**src/rtl/tlb_flush_sequencer.sv**
```systemverilog
// TLB flush sequencer: stalls the MMU, waits for outstanding translations to
// drain, then walks every I/D-TLB index issuing one invalidate per cycle.
// Global flushes from the SATP guard take precedence over ASID-filtered
// SFENCE.VMA requests. All outputs come straight from flops.
module tlb_flush_sequencer #(
    parameter int ENTRIES   = 16,
    parameter int ASID_W    = 6,
    parameter int DRAIN_MAX = 15
) (
    input  logic                        clk,
    input  logic                        rst_n,
    input  logic                        tlb_global_flush,
    input  logic                        sfence_valid,
    output logic                        sfence_ready,
    input  logic                        sfence_asid_en,
    input  logic [ASID_W-1:0]           sfence_asid,
    input  logic                        mmu_idle,
    output logic                        mmu_stall,
    output logic                        tlb_inv_en,
    output logic [$clog2(ENTRIES)-1:0]  tlb_inv_idx,
    output logic                        tlb_inv_asid_en,
    output logic [ASID_W-1:0]           tlb_inv_asid,
    output logic                        flush_done,
    output logic                        busy
);

    localparam int IDX_W = $clog2(ENTRIES);
    localparam int CNT_W = $clog2(DRAIN_MAX + 1);

    typedef enum logic [1:0] {
        IDLE  = 2'd0,
        DRAIN = 2'd1,
        SWEEP = 2'd2,
        DONE  = 2'd3
    } state_t;

    state_t              state_q, state_d;
    logic [IDX_W-1:0]    idx_q, idx_d;
    logic [CNT_W-1:0]    cnt_q, cnt_d;
    logic                req_asid_en_q, req_asid_en_d;
    logic [ASID_W-1:0]   req_asid_q, req_asid_d;
    logic                pending_q, pending_d;

    logic                sfence_ready_q, mmu_stall_q, tlb_inv_en_q;
    logic                tlb_inv_asid_en_q, flush_done_q, busy_q;
    logic [ASID_W-1:0]   tlb_inv_asid_q;

    // Next-state logic: request latching, drain timeout, index walk, upgrades
    always_comb begin
        state_d       = state_q;
        idx_d         = idx_q;
        cnt_d         = cnt_q;
        req_asid_en_d = req_asid_en_q;
        req_asid_d    = req_asid_q;
        pending_d     = pending_q;
        case (state_q)
            IDLE: begin
                if (tlb_global_flush || sfence_valid) begin
                    state_d       = DRAIN;
                    cnt_d         = '0;
                    idx_d         = '0;
                    // A simultaneous global pulse swallows the SFENCE and wins.
                    req_asid_en_d = sfence_valid && sfence_asid_en && !tlb_global_flush;
                    req_asid_d    = req_asid_en_d ? sfence_asid : '0;
                end
            end
            DRAIN: begin
                if (tlb_global_flush) begin
                    req_asid_en_d = 1'b0;
                    req_asid_d    = '0;
                end
                if (mmu_idle || cnt_q == CNT_W'(DRAIN_MAX)) begin
                    state_d = SWEEP;
                    idx_d   = '0;
                end else begin
                    cnt_d = cnt_q + CNT_W'(1);
                end
            end
            SWEEP: begin
                if (tlb_global_flush) begin
                    // Restart so entries already passed get the global invalidate too.
                    req_asid_en_d = 1'b0;
                    req_asid_d    = '0;
                    idx_d         = '0;
                end else if (idx_q == IDX_W'(ENTRIES - 1)) begin
                    idx_d   = '0;
                    state_d = DONE;
                end else begin
                    idx_d = idx_q + IDX_W'(1);
                end
            end
            DONE: begin
                pending_d = pending_q || tlb_global_flush;
                if (pending_d) begin
                    state_d       = DRAIN;
                    cnt_d         = '0;
                    idx_d         = '0;
                    req_asid_en_d = 1'b0;
                    req_asid_d    = '0;
                    pending_d     = 1'b0;
                end else begin
                    state_d = IDLE;
                end
            end
            default: state_d = IDLE;
        endcase
    end

    // State and request registers with synchronous active-low reset
    always_ff @(posedge clk) begin
        if (!rst_n) begin
            state_q       <= IDLE;
            idx_q         <= '0;
            cnt_q         <= '0;
            req_asid_en_q <= 1'b0;
            req_asid_q    <= '0;
            pending_q     <= 1'b0;
        end else begin
            state_q       <= state_d;
            idx_q         <= idx_d;
            cnt_q         <= cnt_d;
            req_asid_en_q <= req_asid_en_d;
            req_asid_q    <= req_asid_d;
            pending_q     <= pending_d;
        end
    end

    // Output flops decoded from the next state so they line up with state_q
    always_ff @(posedge clk) begin
        if (!rst_n) begin
            sfence_ready_q    <= 1'b1;
            mmu_stall_q       <= 1'b0;
            tlb_inv_en_q      <= 1'b0;
            tlb_inv_asid_en_q <= 1'b0;
            tlb_inv_asid_q    <= '0;
            flush_done_q      <= 1'b0;
            busy_q            <= 1'b0;
        end else begin
            sfence_ready_q    <= (state_d == IDLE);
            mmu_stall_q       <= (state_d != IDLE);
            busy_q            <= (state_d != IDLE);
            tlb_inv_en_q      <= (state_d == SWEEP);
            flush_done_q      <= (state_d == DONE);
            tlb_inv_asid_en_q <= (state_d == SWEEP) && req_asid_en_d;
            tlb_inv_asid_q    <= ((state_d == SWEEP) && req_asid_en_d) ? req_asid_d : '0;
        end
    end

    assign sfence_ready    = sfence_ready_q;
    assign mmu_stall       = mmu_stall_q;
    assign tlb_inv_en      = tlb_inv_en_q;
    assign tlb_inv_idx     = idx_q;
    assign tlb_inv_asid_en = tlb_inv_asid_en_q;
    assign tlb_inv_asid    = tlb_inv_asid_q;
    assign flush_done      = flush_done_q;
    assign busy            = busy_q;

endmodule

```
**config.mk**
```make
export PLATFORM = asap7
export DESIGN_NAME = tlb_flush_sequencer
export DESIGN_NICKNAME = d
export VERILOG_FILES = /design/src/rtl/tlb_flush_sequencer.sv
export SDC_FILE = /design/constraint.sdc
export NUM_CORES = 1
export LEC_CHECK = 0
export BUFFER_PORTS_ARGS = -buffer_cell BUFx2_ASAP7_75t_R
export CAP_MARGIN = 15
export CORE_MARGIN = 1
export CORE_UTILIZATION = 37
export CORNER = BC
export CTS_CLUSTER_DIAMETER = 40
export CTS_CLUSTER_SIZE = 12
export DETAILED_ROUTE_END_ITERATION = 12
export GPL_TIMING_DRIVEN = 0
export PLACE_DENSITY = 0.69
export SLEW_MARGIN = 25
export SYNTH_ARGS = -nofsm -noshare
export SYNTH_HDL_FRONTEND = slang
export SYNTH_SLANG_ARGS = --single-unit
```
**constraint.sdc**
```tcl
# times in ps, capacitances in fF
create_clock -name clk -period 209 [get_ports clk]
set_input_delay 41.8 -clock clk [delete_from_list [all_inputs] [get_ports clk]]
set_output_delay 41.8 -clock clk [all_outputs]
set_load 3 [all_outputs]
```
== Word-level counts from Yosys, hierarchy flattened ==
Cells that the tools add are included.

* Register bits: 28
* Input bits: 12
* Logic and storage cells: 59

* $add $sub $neg: 2
* Equal/unequal tests: 11
* Mux-type cells: 21
* Reductions and logical operators: 14

{| class="wikitable"
|+ Operator list
! operator !! number
|-
| $mux W4 || 6
|-
| $mux W6 || 3
|-
| $pmux W4 S4 || 1
|-
| $pmux W4 S3 || 1
|-
| $pmux W6 S2 || 1
|-
| $add A4 B1 Y4 const B || 2
|-
| $eq A2 B2 Y1 const B || 4
|-
| $eq A4 B4 Y1 const B || 2
|-
| $mux W2 || 4
|-
| $ne A2 B2 Y1 const B || 4
|-
| $pmux W2 S4 || 1
|-
| $logic_not A2 Y1 || 2
|-
| $reduce_and A4 Y1 || 1
|-
| $logic_and A1 B1 Y1 || 3
|-
| $mux W1 || 3
|-
| $reduce_and A3 Y1 || 1
|-
| $reduce_bool A3 Y1 || 1
|-
| $reduce_or A3 Y1 || 1
|-
| $eq A2 B1 Y1 const B || 1
|-
| $logic_or A1 B1 Y1 || 2
|-
| $pmux W1 S2 || 1
|-
| $reduce_and A2 Y1 || 1
|-
| $reduce_bool A2 Y1 || 1
|-
| $logic_not A1 Y1 || 1
|}

== Depth between registers and ports, before layout ==
Gate-level depths: netlist (run 1).

* Word-level depth: 7
* Mapped depth: 6
* Depth with buffers taken out: 4

== Least setup slack after synthesis (run 1) ==
Ideal clock, no wire load.

* Path type: reg2reg
* Start point: register state_q[0]
* End point: register tlb_inv_asid_q[1] (netlist: tlb_inv_asid[1])
* Library setup time: 15.4 ps
* Arrival: 152.6 ps
* Required time: 193.6 ps
* Path slack: 41.0 ps
* Stages on the path, launching flop included: 7
* Path buffers: 2
* Clock period less this slack: 168.0 ps
* Path through: DFFHQNx1 -> BUFx6f -> AND3x1 -> BUFx6f -> AND3x4 -> AO21x2 -> AND4x2

* Word-level cells in the longest chain between the ends: 6

{| class="wikitable"
|+ Ends and longest elaborated chain
! what !! RTL line !! source
|-
| start, declared || 37 || <nowiki>state_t state_q, state_d;</nowiki>
|-
| start signal, assigned || 119 || <nowiki>state_q <= state_d;</nowiki>
|-
| $mux W2 || 85 || <nowiki>end else if (idx_q == IDX_W'(ENTRIES - 1)) begin</nowiki>
|-
| $mux W2 || 80 || <nowiki>if (tlb_global_flush) begin</nowiki>
|-
| $pmux W2 S4 || 56 || <nowiki>case (state_q)</nowiki>
|-
| $eq A2 B2 Y1 || 145 || <nowiki>tlb_inv_asid_q <= ((state_d == SWEEP) && req_asid_en_d) ? req_asid_d : '0;</nowiki>
|-
| $logic_and A1 B1 Y1 || 145 ||
|-
| $reduce_and A2 Y1 (no line) || -- ||
|-
| end signal, assigned || 145 ||
|-
| end, declared || 46 || <nowiki>logic [ASID_W-1:0] tlb_inv_asid_q;</nowiki>
|}

Several ways; a longest one is shown, not always the timed one.
A chain may end at the register's enable or synchronous reset.

== Worst setup path in the final report (run 1) ==
* Start point: register state_q[1]
* End point: register tlb_inv_asid_q[1] (netlist: tlb_inv_asid[1])

The elaborated chain is that of the path after synthesis.

==> results of run 1 <==
cell type report:
| cell class | count | area share, % |
|---|---|---|
| Buffer | 8 | 3.63 |
| Clock buffer | 3 | 0.972 |
| Sequential cell | 28 | 36.3 |
| Multi-Input combinational cell | 82 | 38.0 |
| Timing Repair Buffer | 26 | 8.42 |
| Clock inverter | 1 | 0.324 |
| Inverter | 29 | 5.63 |
| Tap cell | 52 | 6.74 |
cell usage after synthesis, drive strengths merged:
master / count / share of area [%]
OA21: 16 / 8.7
OR3: 2 / 0.93
AND3: 11 / 5.7
BUF: 8 / 4.3
AO22: 4 / 2.8
AND4: 8 / 4.8
OA31: 1 / 1.2
NOR2: 12 / 5.6
DFFHQN: 28 / 43
AOI21: 1 / 0.62
AND2: 14 / 6.5
INV: 29 / 6.7
AOI211: 4 / 3.7
AO21: 3 / 1.5
OA211: 3 / 1.9
OR4: 3 / 1.6
worst paths after layout:
check	start	depth (start not counted)	to
worst max-delay path	state_q[1]	6	tlb_inv_asid[1]
worst min register to register	cnt_q[3]	2	cnt_q[3]
worst min-delay path	rst_n	2	req_asid_q[1]
worst max register to register	state_q[1]	6	tlb_inv_asid[1]
logic make-up (layout without fill, tap and decap cells):
family	Yosys count	count (layout)
buf+inv	37	67
simple gates	50	50
compound gates	32	32
flops	28	28
routing by layer:
layer | routed length [um] | GRT usage [%] | vias to the layer above | part of all wire, %
M7 | 0 | 0 | - | 0
M6 | 0 | 0 | 0 | 0
M5 | 10 | 1.60 | 0 | 3.4
M4 | 22 | 1.96 | 13 | 7.5
M3 | 128 | 8.20 | 49 | 44
M2 | 131 | 9.91 | 638 | 45
M1 | - | - | 542 | -
through the flow:
step                total power, mW  setup WS [ps]
finish                        0.362           34.9
global route                  0.372           30.3
CTS                           0.364           35.0
detailed placement            0.285           32.4
global placement              0.284           32.0
floorplan                     0.271           41.0
power groups by stage:
stage	Sequential [mW]	Combinational (mW)	Clock, mW
after floorplan	0.219	0.0524	0
final	0.211	0.0653	0.0852
after global placement	0.219	0.0655	0
after CTS	0.211	0.0657	0.0870
after detailed placement	0.219	0.0656	0
after global routing	0.211	0.0685	0.0917
state kept, by name (all words and copies together) (netlist names):
| name | cells |
|---|---|
| req_asid_q | 6 |
| tlb_inv_asid | 6 |
| cnt_q | 4 |
| tlb_inv_idx | 4 |
| state_q | 2 |
| busy | 1 |
| flush_done | 1 |
| req_asid_en_q | 1 |
| sfence_ready | 1 |
| tlb_inv_asid_en | 1 |
| tlb_inv_en | 1 |
==> results.txt, run 1 <==
VDD IR-drop max: 3.67 mV
drt drc: 0
Max-Cap Viols: 0
Worst Skew: 4.20 ps
die area: 83.3 um2
synth unique cells: 21
# Post-CTS Setup Buffers: 0
CTS Root Cell: BUFx2
R2R setup slack: 35 ps
Crit path max-delay family: simple AND/OR/NAND/NOR gates
core region area: 49.7 um2
combinational share of power: 18.1%
clock share of power: 23.6%
placed inst area: 22.2 um2
wire per inst: 1.28 um
number of global-route vias before repair: 1168
cts bufs inserted: 3
Initial Util: 37.9%
Antenna Nets Post-Route: 0
Syn Std Cell Area: 18.8 um2
FF/Latch Area: 8.16 um2
Mean Syn Cell Area: 0.128 um2
Post-Syn Instances: 147
RSZ-0062 raised after global routing: false
# diodes: 0
gp weighted congestion: 0.499
synth-to-layout area growth: 19.7%
Sw Share: 28.0%
critical path cell sequence: BUFx6f, AND3x1, BUFx6f, AND3x4, AO21x2, AND4x2
CTS tree: done
share of cells above drive strength 1: 45.2%
DR vias: 1242
multi-input logic area: 8.56 um2
TNS Setup: 0 ps
# setup viols final: 0
Slew @ Worst Pin: 39.2 ps
Hold Buf Count CTS: 0
Leakage: 13.5 nW
post-synthesis xor/xnor area fraction: 0%
clk slew on worst S/H paths: 36 ps
Nets: 190
post-route non-filler standard cell count: 229
DIE WIDTH: 9.13 um
first-pass GRT wire length: 481 um
Syn Nets: 159
die height: 9.13 um
CTS Buffer Depth: 2
Seq/Total Area, Yosys: 43.4%
Reg power frac: 58.4%
cell mode on critical path: BUFx6f
Post-Place Cells: 225
largest family of logic cells by synthesized area: simple AND/OR/NAND/NOR gates
Worst-Skew Late Latency: 39 ps
post-route cell area: 22.5 um2
port buffer count: 26
GRT Util Overall: 4.43%
vias per cell: 5.42
Switch Pwr: 0.101 mW
data required time of the worst path: 239 ps
Critical-path top delay cell: DFFHQNx1
CTS resizes: 0
TritonRoute pass-1 iters: 2
number of DRC markers in iteration 0: 20
min-delay worst type: in2reg
final design utilization: 45.3%
CTS H-tree lvls: 1
post-synthesis sequential element count: 28
FILL cells: 272
# rows: 26
clk sinks: 28
Internal Power: 0.260 mW
most frequent cells in the layout: BUFx2 (33), INVx1 (29), DFFHQNx1 (28), OA21x2 (16), AND2x2 (14)
final worst hold slack: 24.2 ps
status: completed
Hold Fails Final Rpt: 0
DP HPWL: 228 um
complex-gate fraction of the synthesized area: 20.3%
slowest stage delay, CP: 44 ps
Final Cycle Share: 83.3%
Power Density: 16100 nW/um2
post-synthesis simple-gate area fraction: 25.2%
Max Freq: 5.74 GHz
synthesized-area fraction occupied by adder cells: 0%
critical-path maximum fanout: 8
most common cell after layout, fill and taps aside: BUFx2
largest net degree at the start of global routing: 17
minimum clock period: 174 ps
IO Pins: 28
CP bufs+invs: 2
Crit Path Category: reg2reg
Overflow after GRT: 0
Post-Route WL: 292 um
Worst setup EP type: flop
YS warnings: 1
Critical Path Start Type: flop
Crit path arrival time: 204 ps
relative slew slack: 87.8%
Slew Limit Fails: 0
(Power assumes the default switching activity.)
==> inputs of run 2 (changes only) <==
--- a/config.mk
+++ b/config.mk
@@ -5,6 +5,7 @@
 export SDC_FILE = /design/constraint.sdc
 export NUM_CORES = 1
 export LEC_CHECK = 0
+export ABC_AREA = 1
 export BUFFER_PORTS_ARGS = -buffer_cell BUFx2_ASAP7_75t_R
 export CAP_MARGIN = 15
 export CORE_MARGIN = 1
@@ -14,7 +15,7 @@
 export CTS_CLUSTER_SIZE = 12
 export DETAILED_ROUTE_END_ITERATION = 12
 export GPL_TIMING_DRIVEN = 0
-export PLACE_DENSITY = 0.69
+export PLACE_DENSITY = 0.68
 export SLEW_MARGIN = 25
 export SYNTH_ARGS = -nofsm -noshare
 export SYNTH_HDL_FRONTEND = slang
==> constraint.sdc (replaced) <==
# times in ps, capacitances in fF
create_clock -name clk -period 165 [get_ports clk]
set_input_delay 33 -clock clk [delete_from_list [all_inputs] [get_ports clk]]
set_output_delay 33 -clock clk [all_outputs]
set_load 3 [all_outputs]
==> results.txt, run 2 <==
synth unique cells: 25
critical-path maximum fanout: 6
share of the synthesized area in the top cell type: 38.3%
DR vias: 1335
GRT Util Overall: 4.61%
Syn Nets: 182
die area: 91.9 um2
TritonRoute pass-1 iters: 3
post-route cell area: 26.7 um2
# diodes: 0
Post-Syn Instances: 170
Nets: 230
relative slew slack: 85.4%
Slew Limit Fails: 0
critical path cell sequence: BUFx3, NOR3x1, NOR2x1, NAND2x2, NOR2x2, NAND2x2, NAND2x2, INVx2
grt M3 use: 9.58%
IO Pins: 28
Antenna Nets Post-Route: 0
GRT Max-Usage Layer: M3
most numerous cell in the Yosys netlist: INVx1
Worst Skew: 3.33 ps
Total Power Consumption: 0.519 mW
most common cell after layout, fill and taps aside: BUFx2
final worst hold slack: 5.32 ps
ys flop type: DFFHQNx1
M4 Usage GRT: 2.19%
worst slack, placed: -15.4 ps
number of global-route vias before repair: 1334
Mean Syn Cell Area: 0.125 um2
Max Freq: 5.85 GHz
min setup slack post-route: -5.94 ps
Final Cycle Share: 104%
Critical Path Start Type: flop
most frequent cells in the layout: BUFx2 (31), INVx1 (30), DFFHQNx1 (26), NOR2x1 (19), BUFx3 (17)
Critical-path top delay cell: DFFHQNx2
Crit Path Category: reg2reg
Overflow after GRT: 0
DIE WIDTH: 9.59 um
CTS Root Cell: BUFx2
Syn Std Cell Area: 21.3 um2
gp weighted congestion: 0.489
# setup viols final: 16
DP HPWL: 243 um
failing checks: setup timing
Leakage: 16.8 nW
Crit path arrival time: 202 ps
vias per cell: 4.93
YS warnings: 1
# rows: 27
number of DRC markers in iteration 0: 6
minimum clock period: 171 ps
FFs w/ async S/R, synth: 0%
CTS H-tree lvls: 1
FILL cells: 300
first-pass GRT wire length: 535 um
core region area: 55.1 um2
data required time of the worst path: 196 ps
Seq/Total Area, Yosys: 38.3%
VDD IR-drop max: 5.50 mV
Hold Buf Count CTS: 0
Hold Fails Final Rpt: 0
min-delay worst type: in2reg
largest net degree at the start of global routing: 17
share of cells above drive strength 1: 41.0%
CTS tree: done
post-synthesis sequential element count: 28
wire per inst: 1.14 um
Worst-Skew Late Latency: 38 ps
Slew @ Worst Pin: 46.8 ps
Initial Util: 38.7%
commonest cells in the netlist: INVx1 (32), DFFHQNx1 (28), NOR2x1 (19)
clk slew on worst S/H paths: 35 ps
cts bufs inserted: 3
Post-Route WL: 310 um
Yosys top cell by area: DFFHQNx1
RSZ-0062 raised after global routing: true
Power Density: 19400 nW/um2
die height: 9.59 um
CTS Buffer Depth: 2
synth-to-layout area growth: 25.5%
Max-Cap Viols: 0
port buffer count: 25
drt drc: 0
placed inst area: 24.7 um2
cell mode on critical path: NAND2x2
Post-Place Cells: 249
post-route non-filler standard cell count: 271
top cells by area, synth: DFFHQNx1 (38%), NOR2x1 (7.8%), NAND2x1 (7.0%)
slowest stage delay, CP: 60 ps
Worst setup EP type: flop
M2 GRT Util: 8.86%
status: finished with violations
clk sinks: 28
[run 2: per-layer routing]
metal | vias to the layer above | routed length (um)
M1 | 608 | -
M2 | 675 | 123
M3 | 35 | 148
M4 | 17 | 20
M5 | 0 | 17
M6 | 0 | 0
M7 | - | 0
[run 2: kinds of logic (layout without fill, tap and decap cells)]
group / Yosys count / after routing / share of synthesized area, %
buf+inv: 43 / 90 / 11.4
xor+xnor: 1 / 1 / 0.753
compound gates: 29 / 29 / 14.5
simple gates: 69 / 69 / 35.0
flops: 28 / 28 / 38.3
[run 2: through the flow]
step | util [%] | TNS [ps]
after floorplan | - | -47.4
final | 48.5 | -43.4
after CTS | 47.9 | -63.4
after global routing | 48.5 | -140
after global placement | 44.9 | -184
after detailed placement | 44.9 | -198
[run 2: layout make-up]
cell class              count  area [um2]  area share, %
clock inverters             1      0.0729          0.273
plain buffers               6       0.656           2.45
inverters                  37        1.79           6.71
multi-input cells          99        10.8           40.3
clock buffers               3       0.219          0.818
repair buffers             43        3.46           12.9
well taps                  54        1.57           5.89
flip-flops and latches     28        8.19           30.6
[run 2: worst paths after layout]
path	from	end	slack (ps)	cells past startpoint
hold / removal	rst_n	sfence_ready	5	2
setup / recovery	state_q[1]	busy	-6	8
setup reg to reg	state_q[1]	busy	-6	8
hold reg to reg	req_asid_q[4]	req_asid_q[4]	46	2
[run 2: worst max-delay path, delay by kind of cell (launching register included)]
family / cells / cell delay (ps)
buffers and inverters: 2 / 25
flip-flops: 1 / 60
AND/OR/NAND/NOR: 6 / 76
[run 2: timing repair]
item | 4_1_cts | 5_1_grt
pin swaps | 16 | 7
resized for setup | 3 | 0
setup buffers | 14 | 4
setup endpoints to repair | 19 | 18
[run 2: power by group]
group | switching, mW | internal [mW] | leakage (nW) | total, mW
sequential | 0.00496 | 0.266 | 4.66 | 0.271
combinational | 0.0799 | 0.0602 | 11.9 | 0.140
clock | 0.0789 | 0.0288 | 0.179 | 0.108
==> inputs of run 3 (changes only) <==
--- a/config.mk
+++ b/config.mk
@@ -11,6 +11,7 @@
 export CORE_MARGIN = 1
 export CORE_UTILIZATION = 37
 export CORNER = BC
+export CTS_BUF_LIST = BUFx4_ASAP7_75t_R
 export CTS_CLUSTER_DIAMETER = 40
 export CTS_CLUSTER_SIZE = 12
 export DETAILED_ROUTE_END_ITERATION = 12
==> results.txt, run 3 (same netlist as run 2, synthesis figures left out) <==
# rows: 27
Critical-path top delay cell: DFFHQNx2
number of DRC markers in iteration 0: 14
TritonRoute pass-1 iters: 3
DP HPWL: 243 um
Antenna Nets Post-Route: 0
# setup viols final: 6
CTS tree: done
die area: 91.9 um2
clk slew on worst S/H paths: 22 ps
slowest stage delay, CP: 57 ps
Critical Path Start Type: flop
grt M3 use: 9.55%
clock share of power: 23.5%
cts bufs inserted: 3
Total Power Consumption: 0.537 mW
minimum clock period: 167 ps
Max Freq: 5.97 GHz
Crit Path Category: reg2reg
status: finished with violations
Post-Route WL: 312 um
Nets: 229
DIE WIDTH: 9.59 um
TNS Setup: -7.27 ps
first-pass GRT wire length: 533 um
number of global-route vias before repair: 1327
vias per cell: 4.96
R2R setup slack: -2 ps
core region area: 55.1 um2
Final Cycle Share: 102%
critical path cell sequence: BUFx3, NOR3x1, NOR2x1, NAND2x2, NOR2x2, NAND2x2, NAND2x2, INVx2
relative slew slack: 85.4%
RSZ-0062 raised after global routing: true
gp weighted congestion: 0.489
die height: 9.59 um
GRT Max-Usage Layer: M3
Max-Cap Viols: 0
Sw Share: 30.5%
Slew @ Worst Pin: 46.7 ps
Power Density: 20100 nW/um2
Leakage: 16.7 nW
CTS Root Cell: BUFx4
most frequent cells in the layout: INVx1 (30), BUFx2 (28), DFFHQNx1 (26), NOR2x1 (19)
combinational share of power: 26.1%
Overflow after GRT: 0
clk sinks: 28
# diodes: 0
final worst hold slack: 3.30 ps
most common cell after layout, fill and taps aside: INVx1
synth-to-layout area growth: 25.5%
min-delay worst type: in2reg
VDD IR-drop max: 5.92 mV
Switch Pwr: 0.163 mW
DR vias: 1338
Worst Skew: 2.01 ps
Worst-Skew Late Latency: 41 ps
Hold Fails Final Rpt: 0
share of cells above drive strength 1: 40.7%
largest net degree at the start of global routing: 17
port buffer count: 25
critical-path maximum fanout: 6
Initial Util: 38.7%
FILL cells: 302
CTS H-tree lvls: 1
CTS Buffer Depth: 2
IO Pins: 28
failing checks: setup timing
M2 GRT Util: 8.82%
M4 Usage GRT: 2.19%
data required time of the worst path: 199 ps
cell mode on critical path: NAND2x2
Reg power frac: 50.4%
min setup slack post-route: -2.48 ps
Crit path arrival time: 202 ps
Worst setup EP type: flop
wire per inst: 1.16 um
GRT Util Overall: 4.59%
drt drc: 0
Slew Limit Fails: 0
Internal Power: 0.373 mW
-- run 3: cell type report --
type | count | area, um2 | share of cell area [%]
clock inverters | 1 | 0.0729 | 0.273
multi-input cells | 99 | 10.8 | 40.3
inverters | 37 | 1.79 | 6.71
well taps | 54 | 1.57 | 5.89
repair buffers | 42 | 3.37 | 12.6
flip-flops and latches | 28 | 8.19 | 30.6
plain buffers | 6 | 0.656 | 2.45
clock buffers | 3 | 0.306 | 1.15
-- run 3: timing repair --
action                     CTS  global route
setup endpoints to repair   18            18
setup buffers               13             4
hold buffers                 0             0
pin swaps                   11            10
resized for setup            3             0
-- run 3: metal layers --
layer  vias to the layer above  wire (um)
M1                         606          -
M2                         680        123
M3                          35        150
M4                          17         20
M5                           0         17
M6                           0          0
M7                           -          0
-- run 3: through the flow --
stage                     instances  utilization [%]  cell area (um2)  worst slack [ps]
after floorplan                 170                -             21.3             -5.40
after CTS                       266             47.9             26.4             -3.20
after global routing            270             48.5             26.7             -7.79
after global placement          249             44.9             24.7             -14.5
final                           270             48.5             26.7             -2.48
after detailed placement        249             44.9             24.7             -15.4
-- run 3: path summary, 6_finish.rpt --
kind,start,endpoint,depth (start not counted)
max,state_q[1],busy,8
min,rst_n,sfence_ready,2
max reg2reg,state_q[1],busy,8
min reg2reg,req_asid_q[4],req_asid_q[4],2
-- run 3: critical path, delay by kind of cell, from the launching register on --
family,cells,cell delay [ps]
simple gates,6,76
flops,1,57
buf+inv,2,25
-- run 3: power by group through the flow --
stage | logic (mW) | registers [mW] | clock network [mW]
floorplan | 0.101 | 0.281 | 0
global placement | 0.118 | 0.282 | 0
detailed placement | 0.119 | 0.282 | 0
CTS | 0.138 | 0.270 | 0.130
global route | 0.146 | 0.271 | 0.135
finish | 0.140 | 0.270 | 0.126
